**src/rtl/mmio_timer_pkg.sv**
```systemverilog
// Shared constants for the memory-mapped down-counting timer.
// Holds the register offsets, bit positions and run-mode decode.
package timer_pkg;

    localparam logic [31:0] BASE_ADDR_DEF = 32'h0000_FF00;

    localparam logic [4:0] OFF_CTRL   = 5'h00;
    localparam logic [4:0] OFF_LOAD   = 5'h04;
    localparam logic [4:0] OFF_COUNT  = 5'h08;
    localparam logic [4:0] OFF_STATUS = 5'h0C;
    localparam logic [4:0] OFF_PRESC  = 5'h10;

    localparam int unsigned EN_BIT   = 0;
    localparam int unsigned AUTO_BIT = 1;
    localparam int unsigned IE_BIT   = 2;
    localparam int unsigned EXP_BIT  = 0;

    typedef enum logic [1:0] {
        STOPPED      = 2'd0,
        RUN_ONESHOT  = 2'd1,
        RUN_PERIODIC = 2'd2
    } mode_t;

    // The run mode is not separate state; it is fully implied by EN/AUTO.
    function automatic mode_t mode_of(input logic en, input logic auto_rl);
        if (!en)
            return STOPPED;
        return auto_rl ? RUN_PERIODIC : RUN_ONESHOT;
    endfunction

endpackage

```
**src/rtl/mmio_timer_if.sv**
```systemverilog
// CPU data-memory bus as seen by the timer: address, strobe, store and read data.
interface mmio_timer_if;
    logic [31:0] addr;
    logic        wr;
    logic [31:0] wdata;
    logic [31:0] rdata;

    modport master (output addr, output wr, output wdata, input rdata);
    modport slave  (input addr, input wr, input wdata, output rdata);
endinterface

```
**src/rtl/mmio_timer_prescaler.sv**
```systemverilog
// Clock prescaler: emits one tick every PRESC+1 enabled cycles.
module timer_prescaler #(
    parameter int unsigned PRESC_W = 16
) (
    input  logic               clk,
    input  logic               reset,
    input  logic               en,
    input  logic               clr,
    input  logic [PRESC_W-1:0] presc,
    output logic               tick
);
    logic [PRESC_W-1:0] pcnt;

    assign tick = en && (pcnt == presc);

    always_ff @(posedge clk or negedge reset) begin
        if (!reset)
            pcnt <= '0;
        else if (clr || tick)
            pcnt <= '0;
        else if (en)
            pcnt <= pcnt + PRESC_W'(1);
    end
endmodule

```
**src/rtl/mmio_timer.sv**
```systemverilog
// Memory-mapped down-counting timer on the CPU data bus with one-cycle read latency.
// Bus writes take priority over any same-edge tick or expiry update, except the EXP set.
module mmio_timer
    import timer_pkg::*;
#(
    parameter logic [31:0] BASE_ADDR = BASE_ADDR_DEF,
    parameter int unsigned PRESC_W   = 16
) (
    input  logic         clk,
    input  logic         reset,
    mmio_timer_if.slave  bus,
    output logic         irq
);
    logic [2:0]         ctrl;
    logic [31:0]        load;
    logic [31:0]        count;
    logic               expd;
    logic [PRESC_W-1:0] presc;
    logic [31:0]        rdata_q;
    logic [31:0]        rd_val;

    logic       hit, wr_hit, rd_hit;
    logic [4:0] off;
    logic       wr_ctrl, wr_load, wr_count, wr_status, wr_presc;
    logic       tick, expire;
    mode_t      mode;
    logic       addr_unused;

    assign hit         = (bus.addr[31:5] == BASE_ADDR[31:5]);
    assign wr_hit      = hit && bus.wr;
    assign rd_hit      = hit && !bus.wr;
    assign off         = {bus.addr[4:2], 2'b00};
    assign addr_unused = ^bus.addr[1:0];

    assign wr_ctrl   = wr_hit && (off == OFF_CTRL);
    assign wr_load   = wr_hit && (off == OFF_LOAD);
    assign wr_count  = wr_hit && (off == OFF_COUNT);
    assign wr_status = wr_hit && (off == OFF_STATUS);
    assign wr_presc  = wr_hit && (off == OFF_PRESC);

    assign mode   = mode_of(ctrl[EN_BIT], ctrl[AUTO_BIT]);
    assign expire = tick && (count == '0);

    timer_prescaler #(.PRESC_W(PRESC_W)) u_presc (
        .clk   (clk),
        .reset (reset),
        .en    (ctrl[EN_BIT]),
        .clr   (wr_ctrl || wr_count),
        .presc (presc),
        .tick  (tick)
    );

    always_comb begin
        rd_val = '0;
        case (off)
            OFF_CTRL:   rd_val[2:0]         = ctrl;
            OFF_LOAD:   rd_val              = load;
            OFF_COUNT:  rd_val              = count;
            OFF_STATUS: rd_val[EXP_BIT]     = expd;
            OFF_PRESC:  rd_val[PRESC_W-1:0] = presc;
            default:    rd_val              = '0;
        endcase
    end

    always_ff @(posedge clk or negedge reset) begin
        if (!reset) begin
            ctrl    <= '0;
            load    <= '0;
            count   <= '0;
            expd    <= 1'b0;
            presc   <= '0;
            rdata_q <= '0;
        end else begin
            rdata_q <= rd_hit ? rd_val : '0;

            if (wr_ctrl)
                ctrl <= bus.wdata[2:0];
            else if (expire && mode == RUN_ONESHOT)
                ctrl[EN_BIT] <= 1'b0;

            if (wr_load)
                load <= bus.wdata;
            if (wr_presc)
                presc <= bus.wdata[PRESC_W-1:0];

            // Zero never decrements: it either reloads or parks at zero.
            if (wr_count)
                count <= bus.wdata;
            else if (tick) begin
                if (count != '0)
                    count <= count - 32'd1;
                else if (mode == RUN_PERIODIC)
                    count <= load;
            end

            if (expire)
                expd <= 1'b1;
            else if (wr_status && bus.wdata[EXP_BIT])
                expd <= 1'b0;
        end
    end

    assign bus.rdata = rdata_q;
    assign irq       = expd && ctrl[IE_BIT];
endmodule
```
**src/flat_wrapper.sv**
```systemverilog
// flat-port wrapper written by rule: the top's interface ports become plain ports
module mmio_timer_flat import timer_pkg::*;
#(
    parameter logic [31:0] BASE_ADDR = BASE_ADDR_DEF,
    parameter int unsigned PRESC_W   = 16
)
  (clk, reset, irq, bus_addr, bus_wr, bus_wdata, bus_rdata);
  mmio_timer_if bus_i ();
  input  logic clk;
  input  logic reset;
  output logic irq;
  input wire logic [$bits(bus_i.addr)-1:0] bus_addr;
  input wire logic [$bits(bus_i.wr)-1:0] bus_wr;
  input wire logic [$bits(bus_i.wdata)-1:0] bus_wdata;
  output wire logic [$bits(bus_i.rdata)-1:0] bus_rdata;
  assign bus_i.addr = bus_addr;
  assign bus_i.wr = bus_wr;
  assign bus_i.wdata = bus_wdata;
  assign bus_rdata = bus_i.rdata;
  mmio_timer #(.BASE_ADDR(BASE_ADDR), .PRESC_W(PRESC_W)) u_core (.clk(clk), .reset(reset), .bus(bus_i), .irq(irq));
endmodule
```
**config.mk**
```make
export PLATFORM = ihp-sg13g2
export DESIGN_NAME = mmio_timer_flat
export DESIGN_NICKNAME = d
export VERILOG_FILES = /design/src/rtl/mmio_timer_pkg.sv /design/src/rtl/mmio_timer_if.sv /design/src/rtl/mmio_timer_prescaler.sv /design/src/rtl/mmio_timer.sv /design/src/flat_wrapper.sv
export SDC_FILE = /design/constraint.sdc
export NUM_CORES = 1
export LEC_CHECK = 0
export ABC_AREA = 0
export BUFFER_PORTS_ARGS = -buffer_cell sg13g2_buf_2
export CORE_MARGIN = 24
export CORE_UTILIZATION = 45
export CTS_CLUSTER_DIAMETER = 120
export DETAILED_ROUTE_END_ITERATION = 10
export HOLD_SLACK_MARGIN = 0.05
export PLACE_DENSITY = 0.69
export SYNTH_ARGS = -nofsm -noshare
export SYNTH_HDL_FRONTEND = slang
export SYNTH_SLANG_ARGS = --single-unit
```
**constraint.sdc**
```tcl
create_clock -name clk -period 1.4 [get_ports clk]
set_input_delay 0.14 -clock clk [delete_from_list [all_inputs] [get_ports clk]]
set_output_delay 0.14 -clock clk [all_outputs]
set_load 0.01 [all_outputs]
```
==> results of run 1 <==
==> sequential cells by signal (all words and copies together) (netlist names) <==
signal	cells
u_core.bus.rdata	32
u_core.count	32
u_core.load	32
u_core.presc	16
u_core.u_presc.pcnt	16
u_core.ctrl	3
u_core.expd	1
==> how the worst max path moves through the flow <==
stage | slack (ns) | depth (start not counted) | from | endpoint
after floorplan | -0.04 | 8 | u_core.count[8] | u_core.count[20]
after global placement | -0.11 | 10 | u_core.count[23] | u_core.count[9]
after global routing | -0.22 | 11 | u_core.count[20] | u_core.count[4]
after CTS | -0.08 | 11 | u_core.count[23] | u_core.count[9]
after detailed placement | -0.18 | 10 | u_core.count[23] | u_core.count[9]
final | -0.14 | 8 | u_core.count[6] | u_core.count[14]
==> area by class of cell <==
class                      count  area, um2
fill                        1250       9520
sequential                   132       6480
multi-input combinational    494       5630
timing repair buffer         387       3820
clock buffer                  50       1510
inverter                      44        240
clock inverter                 4       21.8
==> through the flow <==
stage	utilization	area, um2	setup TNS (ns)	hold WS (ns)	total power, uW
2_1_floorplan	-	12700	-0.123	0.236	5110
3_3_place_gp	0.551	15000	-3.08	0.281	5280
3_5_place_dp	0.551	15000	-6.54	0.291	5280
4_1_cts	0.640	17400	-2.32	0.0509	10200
5_1_grt	0.650	17700	-8.40	0.0530	10400
6_report	0.650	17700	-4.08	0.0584	10200
==> power by group through the flow <==
stage	logic, uW	clock network, uW	registers [uW]
floorplan	59.3	0	5050
global placement	226	0	5050
detailed placement	234	0	5050
CTS	293	4860	5010
global route	319	5050	5010
finish	295	4840	5010
==> worst max-delay path: stages (launching register included) <==
cell and delay, ns:
dfrbpq_2 0.19, nor4_2 0.23, buf_1 0.13, nand3b_1 0.09, buf_4 0.11, nor4_2 0.19, nand4_1 0.20, or3_1 0.19
a22oi_1 0.09
==> timing repair <==
| action | 4_1_cts | 5_1_grt |
|---|---|---|
| hold buffers | 34 | 0 |
| setup buffers | 15 | 22 |
| gates cloned | 0 | 0 |
| pin swaps | 61 | 44 |
| resized for setup | 45 | 31 |
| hold endpoints to repair | 86 | 0 |
| endpoints found under the setup margin | 50 | 50 |
==> cell usage after synthesis (4+ instances only) <==
cell        n
dfrbpq_1  132
nor2_1     77
a21oi_1    54
a22oi_1    52
mux2_1     47
inv_1      44
nand2_1    43
o21ai_1    39
xnor2_1    22
nand4_1    20
buf_1      17
nand3_1    17
buf_2      14
nor3_1     13
nor4_2     13
buf_4      12
and2_1     10
nand2b_1   10
xor2_1     10
nor4_1      9
or4_1       8
buf_8       7
nor2b_1     7
or3_1       6
and3_1      5
nand3b_1    5
nor3_2      5
or2_1       4
or4_2       4
==> cell families after synthesis <==
kind of cell / Yosys count
buffers and inverters: 94
XOR/XNOR: 32
flip-flops: 132
AND/OR/NAND/NOR: 264
multiplexers: 48
AO/OA/AOI/OAI: 150
==> cells in the final DEF (no fill, tap or decap), types with 2 or more instances in the layout <==
master,netlist,layout
a21o_1,2,2
dfrbpq_2,0,10
or4_2,4,4
buf_2,14,135
dfrbpq_1,132,122
xor2_1,10,10
nand3b_1,5,5
nor2b_1,7,6
nor4_2,13,17
nand2_2,2,3
nor2_1,77,64
nor4_1,9,5
buf_4,12,21
nand2b_1,10,10
inv_1,44,48
o21ai_1,39,39
buf_16,0,16
buf_8,7,52
xnor2_1,22,22
nor3_2,5,8
a22oi_1,52,52
or2_2,2,2
a221oi_1,3,3
or4_1,8,8
nor2_2,1,14
and4_1,3,3
and3_1,5,5
and2_1,10,10
nor3_1,13,10
a21oi_2,0,19
or3_1,6,6
mux2_1,47,47
nand4_1,20,20
nand3_1,17,17
nand2_1,43,42
dlygate4sd3_1,0,34
buf_1,17,179
or2_1,4,4
a21oi_1,54,35
==> routing by layer <==
layer / track usage / wire length [um]
Metal2: 0.244 / 16900
Metal3: 0.137 / 13400
Metal4: 0.00182 / 1660
Metal5: 0 / 48
==> results_dict.tcl, run 1 <==
set metrics [dict create \
    seqPwrFrac 0.494 \
    yosysWarnings 1 \
    powerDensity_nw_per_um2 573 \
    core_um2 27200 \
    die_h_um 216 \
    postSynthAreaPerCell_um2 17.6 \
    grt_pass1_wl_um 48700 \
    drive_gt1_frac 0.273 \
    max_cap_violations 0 \
    fin_ws_ns -0.138 \
    slew_headroom 0.862 \
    io-pin-count 100 \
    place_ws_ns -0.183 \
    rr_startpoint "u_core.count[6]" \
    ys.flop_type "dfrbpq_1" \
    drt-total-wl_um 32000 \
    synth_cell_types 36 \
    cts_tree "built" \
    period_share 1.10 \
    postRouteAntennaNets 0 \
    synth_cells 720 \
    clk_latency_ns 0.37 \
    cp_data_arrival_time_ns 1.78 \
    grt_setup_unrepaired "yes" \
    setup_viol 49 \
    grt_pass1_vias 7020 \
    synth_area_leaders "dfrbpq_1 (51%), mux2_1 (6.7%), a22oi_1 (4.4%), nor2_1 (4.4%), a21oi_1 (3.9%)" \
    ctsRootBufferMaster "buf_8" \
    violations "max-fanout violations, negative setup slack" \
    first_pass_iters 5 \
    wl_per_cell_um 28.8 \
    max_freq_mhz 650 \
    diodes 0 \
    taps 0 \
    comb_power_share 0.029 \
    cp.required_ns 1.64 \
    htreeDepth 5 \
    period_needed_ns 1.54 \
    fin_nets 1175 \
    worstReg2RegEnd "u_core.count[14]" \
    grt_max_degree 17 \
    synthSimpleGateAreaFrac 0.204 \
    clk_pin_slew_worst_paths_ns 0.03 \
    antenna_found_initial 0 \
    cts.sinks 132 \
    syn_nets 787 \
    clock_skew_ns 0.00622 \
    vias 6928 \
    fp-row-count 43 \
    switching_share 0.157 \
    synthXorXnorAreaFrac 0.0366 \
    ys_seq_area_frac 0.509 \
    die_x_um 216 \
    via_per_inst 6.24 \
    syn-cell-area_um2 12700 \
    grt_overflow 0 \
    gp_congestion 0.485 \
    rrSetupSlack_ns -0.14 \
    drv_fanout 1 \
    drc 0 \
    synth-compound-area-share 0.116 \
    leakage_uw 0.750 \
    p_sw_uw 1600 \
    start_util 0.466 \
    clockPowerShare 0.477 \
    r2r_cells 8 \
    slew_violations 0 \
    ir_drop_v 0.0198 \
    p_int_uw 8560 \
    dp_cells 992 \
    finalHoldViolCount 0 \
    critical_path_class "reg2reg" \
    synth.area.mux_share 0.0687 \
    synthToLayoutAreaGrowth_pct 39.4 \
    hold_path_class "in2async" \
    portBuffers 97 \
    worstMarginPinSlew_ns 0.346 \
    synth_comb_area_leader "simple AND/OR/NAND/NOR gates" \
    hpwl_um 24100 \
    gr-usage-all-layers 0.0925 \
    drt-initial-drc-count 401 \
    cts_buffers 49 \
    die_area_um2 46600 \
    path_max_fanout 5 \
    cp-end-kind "register" \
    stdcell_count 1111 \
    synth.ff_latch_count 132 \
    outcome "finished with violations" \
    clockBufferDepth 3 \
    cp-start-kind "register" \
    synth_top_area_frac 0.509 \
    synth_top_cell_by_area "dfrbpq_1" \
]
Note: power is estimated with default switching activity, not from simulation.
==> inputs of run 2 (changes only) <==
GPL_TIMING_DRIVEN = 0   (was default)
==> results_dict.tcl, run 2 (same netlist as run 1, synthesis figures left out) <==
set metrics [dict create \
    clock_skew_ns 0.00730 \
    hold_path_class "in2reg" \
    start_util 0.466 \
    slew_headroom 0.885 \
    cts_tree "built" \
    violations "max-fanout violations, negative setup slack" \
    synthToLayoutAreaGrowth_pct 38.6 \
    clk_pin_slew_worst_paths_ns 0.03 \
    cp-start-kind "register" \
    clockBufferDepth 3 \
    gp_congestion 0.476 \
    powerDensity_nw_per_um2 575 \
    period_needed_ns 1.66 \
    slew_violations 0 \
    cp-end-kind "register" \
    die_h_um 216 \
    grt_setup_unrepaired "yes" \
    cts_buffers 49 \
    max_freq_mhz 603 \
    drc 0 \
    cts.sinks 132 \
    worstMarginPinSlew_ns 0.289 \
    path_max_fanout 6 \
    portBuffers 94 \
    ir_drop_v 0.0126 \
    drt-total-wl_um 34200 \
    vias 6775 \
    first_pass_iters 5 \
    period_share 1.18 \
    nFillCells 1255 \
    leakage_uw 0.766 \
    die_x_um 216 \
    cp-startpoint "u_core.count[12]" \
    grt_max_degree 17 \
    finalHoldViolCount 0 \
    diodes 0 \
    p_total_uw 10100 \
    ctsRootBufferMaster "buf_8" \
    die_area_um2 46600 \
    htreeDepth 5 \
    critical_path_class "reg2reg" \
    grt_pass1_vias 6765 \
    fp-row-count 43 \
    fin_nets 1107 \
    grt_pass1_wl_um 50300 \
    outcome "finished with violations" \
    postRouteAntennaNets 0 \
    min-delay-start "bus_wr" \
    io-pin-count 100 \
    rr_startpoint "u_core.count[12]" \
    mostFrequentLayoutCell "buf_2" \
    grt_overflow 0 \
    max_cap_violations 0 \
    clk_latency_ns 0.37 \
    via_per_inst 6.50 \
    fin_ws_ns -0.258 \
    tns_ns -5.91 \
    taps 0 \
    core_um2 27200 \
    setup_viol 40 \
    mostFrequentLayoutCells "buf_2 (139), dfrbpq_1 (108), buf_1 (104)" \
    drt-initial-drc-count 519 \
    antenna_found_initial 0 \
    cp_data_arrival_time_ns 1.91 \
    cp.required_ns 1.65 \
    gr-usage-all-layers 0.0978 \
    wl_per_cell_um 32.8 \
    drv_fanout 1 \
    hpwl_um 24200 \
    drive_gt1_frac 0.323 \
]
==> run 2: changes by cell type in the layout (fill, tap and decap cells not counted), sizes merged <==
| cell | previous run | this run |
|---|---|---|
| buf | 403 | 336 |
| dlygate4sd3 | 34 | 33 |
==> run 2: worst paths after layout <==
check / slack, ns / end / cells past startpoint
max in group asynchronous: 0.50 / u_core.bus.rdata[21] / 5
worst min register to register: 0.30 / u_core.load[14] / 2
worst min-delay path: 0.10 / u_core.expd / 4
worst max-delay path: -0.26 / u_core.count[17] / 11
min in group asynchronous: 0.20 / u_core.load[11] / 2
worst max register to register: -0.26 / u_core.count[17] / 11
==> run 2: area by class of cell <==
type	count	area, um2	area share
clock buffers	50	1510	0.0858
inverters	44	247	0.0140
clock inverters	4	21.8	0.00124
plain buffers	48	635	0.0361
repair buffers	271	3010	0.171
multi-input cells	494	5670	0.322
flip-flops and latches	132	6510	0.370
==> run 2: through the flow <==
step / std cells / worst slack, ns / instance area (um2) / utilization / hold slack [ns]
global placement: 814 / -0.644 / 13600 / 0.499 / 0.283
detailed placement: 869 / -0.771 / 14000 / 0.514 / 0.291
floorplan: 720 / -0.0444 / 12700 / - / 0.236
finish: 1043 / -0.258 / 17600 / 0.647 / 0.100
global route: 1043 / -0.315 / 17600 / 0.647 / 0.0875
CTS: 1019 / -0.207 / 17200 / 0.633 / 0.0738
==> run 2: timing repair <==
item	4_1_cts	5_1_grt
setup endpoints to repair	82	86
gates resized for setup	107	42
setup buffers	63	26
hold buffers	33	0
pin swaps	84	36
hold endpoints to repair	84	0
==> run 2: layer usage <==
layer   GRT usage  up-vias  wire length (um)  share of wire
Metal1          -     3296                 -              -
Metal2      0.244     3169             17100           0.50
Metal3      0.151      299             14500           0.43
Metal4    0.00730       11              2480          0.073
Metal5          0        -                79         0.0023
==> run 2: report_power, final <==
| group | switching [uW] | internal, uW | total, uW |
|---|---|---|---|
| Clock | 1410 | 3400 | 4810 |
| Sequential | 0.0000754 | 5020 | 5020 |
| Combinational | 157 | 132 | 290 |
| Total | 1570 | 8550 | 10100 |
==> run 2: worst max-delay path, stage by stage, from the launching register on <==
cell and delay (ns):
dfrbpq_1 0.22, or2_1 0.18, or4_1 0.22, buf_8 0.09, nor4_2 0.14, buf_4 0.14
buf_16 0.08, buf_2 0.09, buf_16 0.08, a21oi_2 0.05, mux2_1 0.12, mux2_1 0.12
==> inputs of run 3 (changes only) <==
ABC_CLOCK_PERIOD_IN_PS = 1400   (was default)
CELL_PAD_IN_SITES_DETAIL_PLACEMENT = 0   (was default)
CELL_PAD_IN_SITES_GLOBAL_PLACEMENT = 1   (was default)
CORE_UTILIZATION = 42   (was 45)
PLACE_DENSITY = default   (was 0.69)
PLACE_DENSITY_LB_ADDON = 0.1   (was default)
==> results_dict.tcl, run 3 (same netlist as run 1, synthesis figures left out) <==
set metrics [dict create \
    drc 0 \
    timing.hold.ws_ns 0.0972 \
    ctsRootBufferMaster "buf_8" \
    powerDensity_nw_per_um2 575 \
    cp-start-kind "register" \
    clock_skew_ns 0.0173 \
    comb_power_share 0.029 \
    switching_share 0.157 \
    clockBufferDepth 3 \
    nFillCells 1551 \
    grt_max_degree 17 \
    p_int_uw 8550 \
    slew_violations 0 \
    mostFrequentLayoutCell "buf_2" \
    p_sw_uw 1590 \
    drive_gt1_frac 0.313 \
    cts.sinks 132 \
    hold_path_class "in2reg" \
    drt-total-wl_um 35800 \
    die_area_um2 49200 \
    core_um2 29600 \
    clk_latency_ns 0.38 \
    max_freq_mhz 609 \
    finalHoldViolCount 0 \
    clk_pin_slew_worst_paths_ns 0.02 \
    fin_area_um2 17600 \
    grt_overflow 0 \
    portBuffers 94 \
    cp.required_ns 1.65 \
    ir_drop_v 0.00958 \
    first_pass_iters 5 \
    antenna_found_initial 0 \
    drt-initial-drc-count 489 \
    grt_setup_unrepaired "yes" \
    die_x_um 222 \
    slew_headroom 0.868 \
    grt_pass1_wl_um 52300 \
    period_needed_ns 1.64 \
    setup_viol 44 \
    multi_input_area_um2 5680 \
    postLayoutCoreUtil 0.597 \
    min-delay-start "bus_wr" \
    path_max_fanout 5 \
    crit_chain "or4_1 -> buf_8 -> or4_1 -> buf_8 -> nor4_2 -> buf_4 -> buf_16 -> buf_8 -> buf_16 -> a21oi_2 -> mux2_1 -> mux2_1" \
    fp-row-count 45 \
    period_share 1.17 \
    via_per_inst 6.43 \
    synthToLayoutAreaGrowth_pct 38.8 \
    postRouteAntennaNets 0 \
    htreeDepth 5 \
    violations "max-fanout violations, negative setup slack" \
    fin_nets 1099 \
    die_h_um 222 \
    register_area_um2 6490 \
    rr_startpoint "u_core.count[11]" \
    critical_path.max_stage_delay_ns 0.22 \
    critical_path_class "reg2reg" \
    worstMarginPinSlew_ns 0.330 \
    drv_fanout 1 \
    cts_buffers 49 \
    gr-usage-all-layers 0.0967 \
    cp_common_cell "buf_8" \
    cp-end-kind "register" \
    start_util 0.430 \
    io-pin-count 100 \
    grt_pass1_vias 6776 \
    cp-startpoint "u_core.count[11]" \
    fin_ws_ns -0.242 \
    hpwl_um 26600 \
    leakage_uw 0.882 \
    clockPowerShare 0.476 \
    outcome "finished with violations" \
    cts_tree "built" \
    seqPwrFrac 0.495 \
    crit_slowest_cell "or4_1" \
    cp_data_arrival_time_ns 1.90 \
    place_area_um2 14000 \
    diodes 0 \
    wl_per_cell_um 34.6 \
    gp_congestion 0.487 \
    max_cap_violations 0 \
    mostFrequentLayoutCells "buf_2 (127), dfrbpq_1 (118), buf_1 (103)" \
    vias 6659 \
    taps 0 \
]
## run 3: cell count changes in the layout (fill, tap and decap cells not counted), sizes merged
cell,delta
buf,-8
## run 3: worst paths after layout
path                                              to  slack (ns)  depth (start not counted)
max in group asynchronous       u_core.bus.rdata[22]        0.37                          5
worst max register to register      u_core.count[17]       -0.24                         12
worst max-delay path                u_core.count[17]       -0.24                         12
worst min register to register       u_core.load[27]        0.30                          2
worst min-delay path            u_core.bus.rdata[31]         0.1                          4
min in group asynchronous           u_core.count[11]        0.13                          2
## run 3: cell type report
cell class	count	share of cell area
clock inverters	4	0.00123
multi-input cells	494	0.322
flip-flops and latches	132	0.368
plain buffers	50	0.0377
inverters	44	0.0139
repair buffers	261	0.171
clock buffers	50	0.0857
## run 3: critical path: cells and delay by family, from the launching register on
family	cells	cell delay [ns]
multiplexers	2	0.24
buffers and inverters	6	0.54
flip-flops	1	0.18
AND/OR/NAND/NOR	3	0.51
AO/OA/AOI/OAI	1	0.05
## run 3: through the flow
step / setup slack, ns / instances / power (uW) / TNS, ns
after floorplan: -0.0444 / 720 / 5110 / -0.123
after global placement: -0.665 / 814 / 5270 / -118.62
after detailed placement: -0.823 / 870 / 5280 / -67.46
after CTS: -0.230 / 1018 / 10200 / -5.61
after global routing: -0.325 / 1035 / 10400 / -10.92
final: -0.242 / 1035 / 10100 / -6.58
## run 3: power by group through the flow
| stage | combinational, uW | sequential, uW | clock (uW) |
|---|---|---|---|
| after CTS | 291 | 5010 | 4850 |
| after global routing | 317 | 5010 | 5030 |
| after floorplan | 59.3 | 5050 | 0 |
| final | 293 | 5010 | 4830 |
| after detailed placement | 232 | 5050 | 0 |
| after global placement | 200 | 5070 | 0 |
## run 3: timing repair
| action | 4_1_cts | 5_1_grt |
|---|---|---|
| hold endpoints to repair | 84 | 0 |
| endpoints found under the setup margin | 89 | 77 |
| gates resized for setup | 105 | 31 |
| setup buffers | 61 | 17 |
| hold buffers | 33 | 0 |
| pin swaps | 88 | 36 |
## run 3: metal layers
layer	wire, um	global-route usage	share of wire
Metal5	68	0	0.0019
Metal2	18800	0.243	0.52
Metal3	15500	0.151	0.43
Metal4	1430	0.00252	0.040
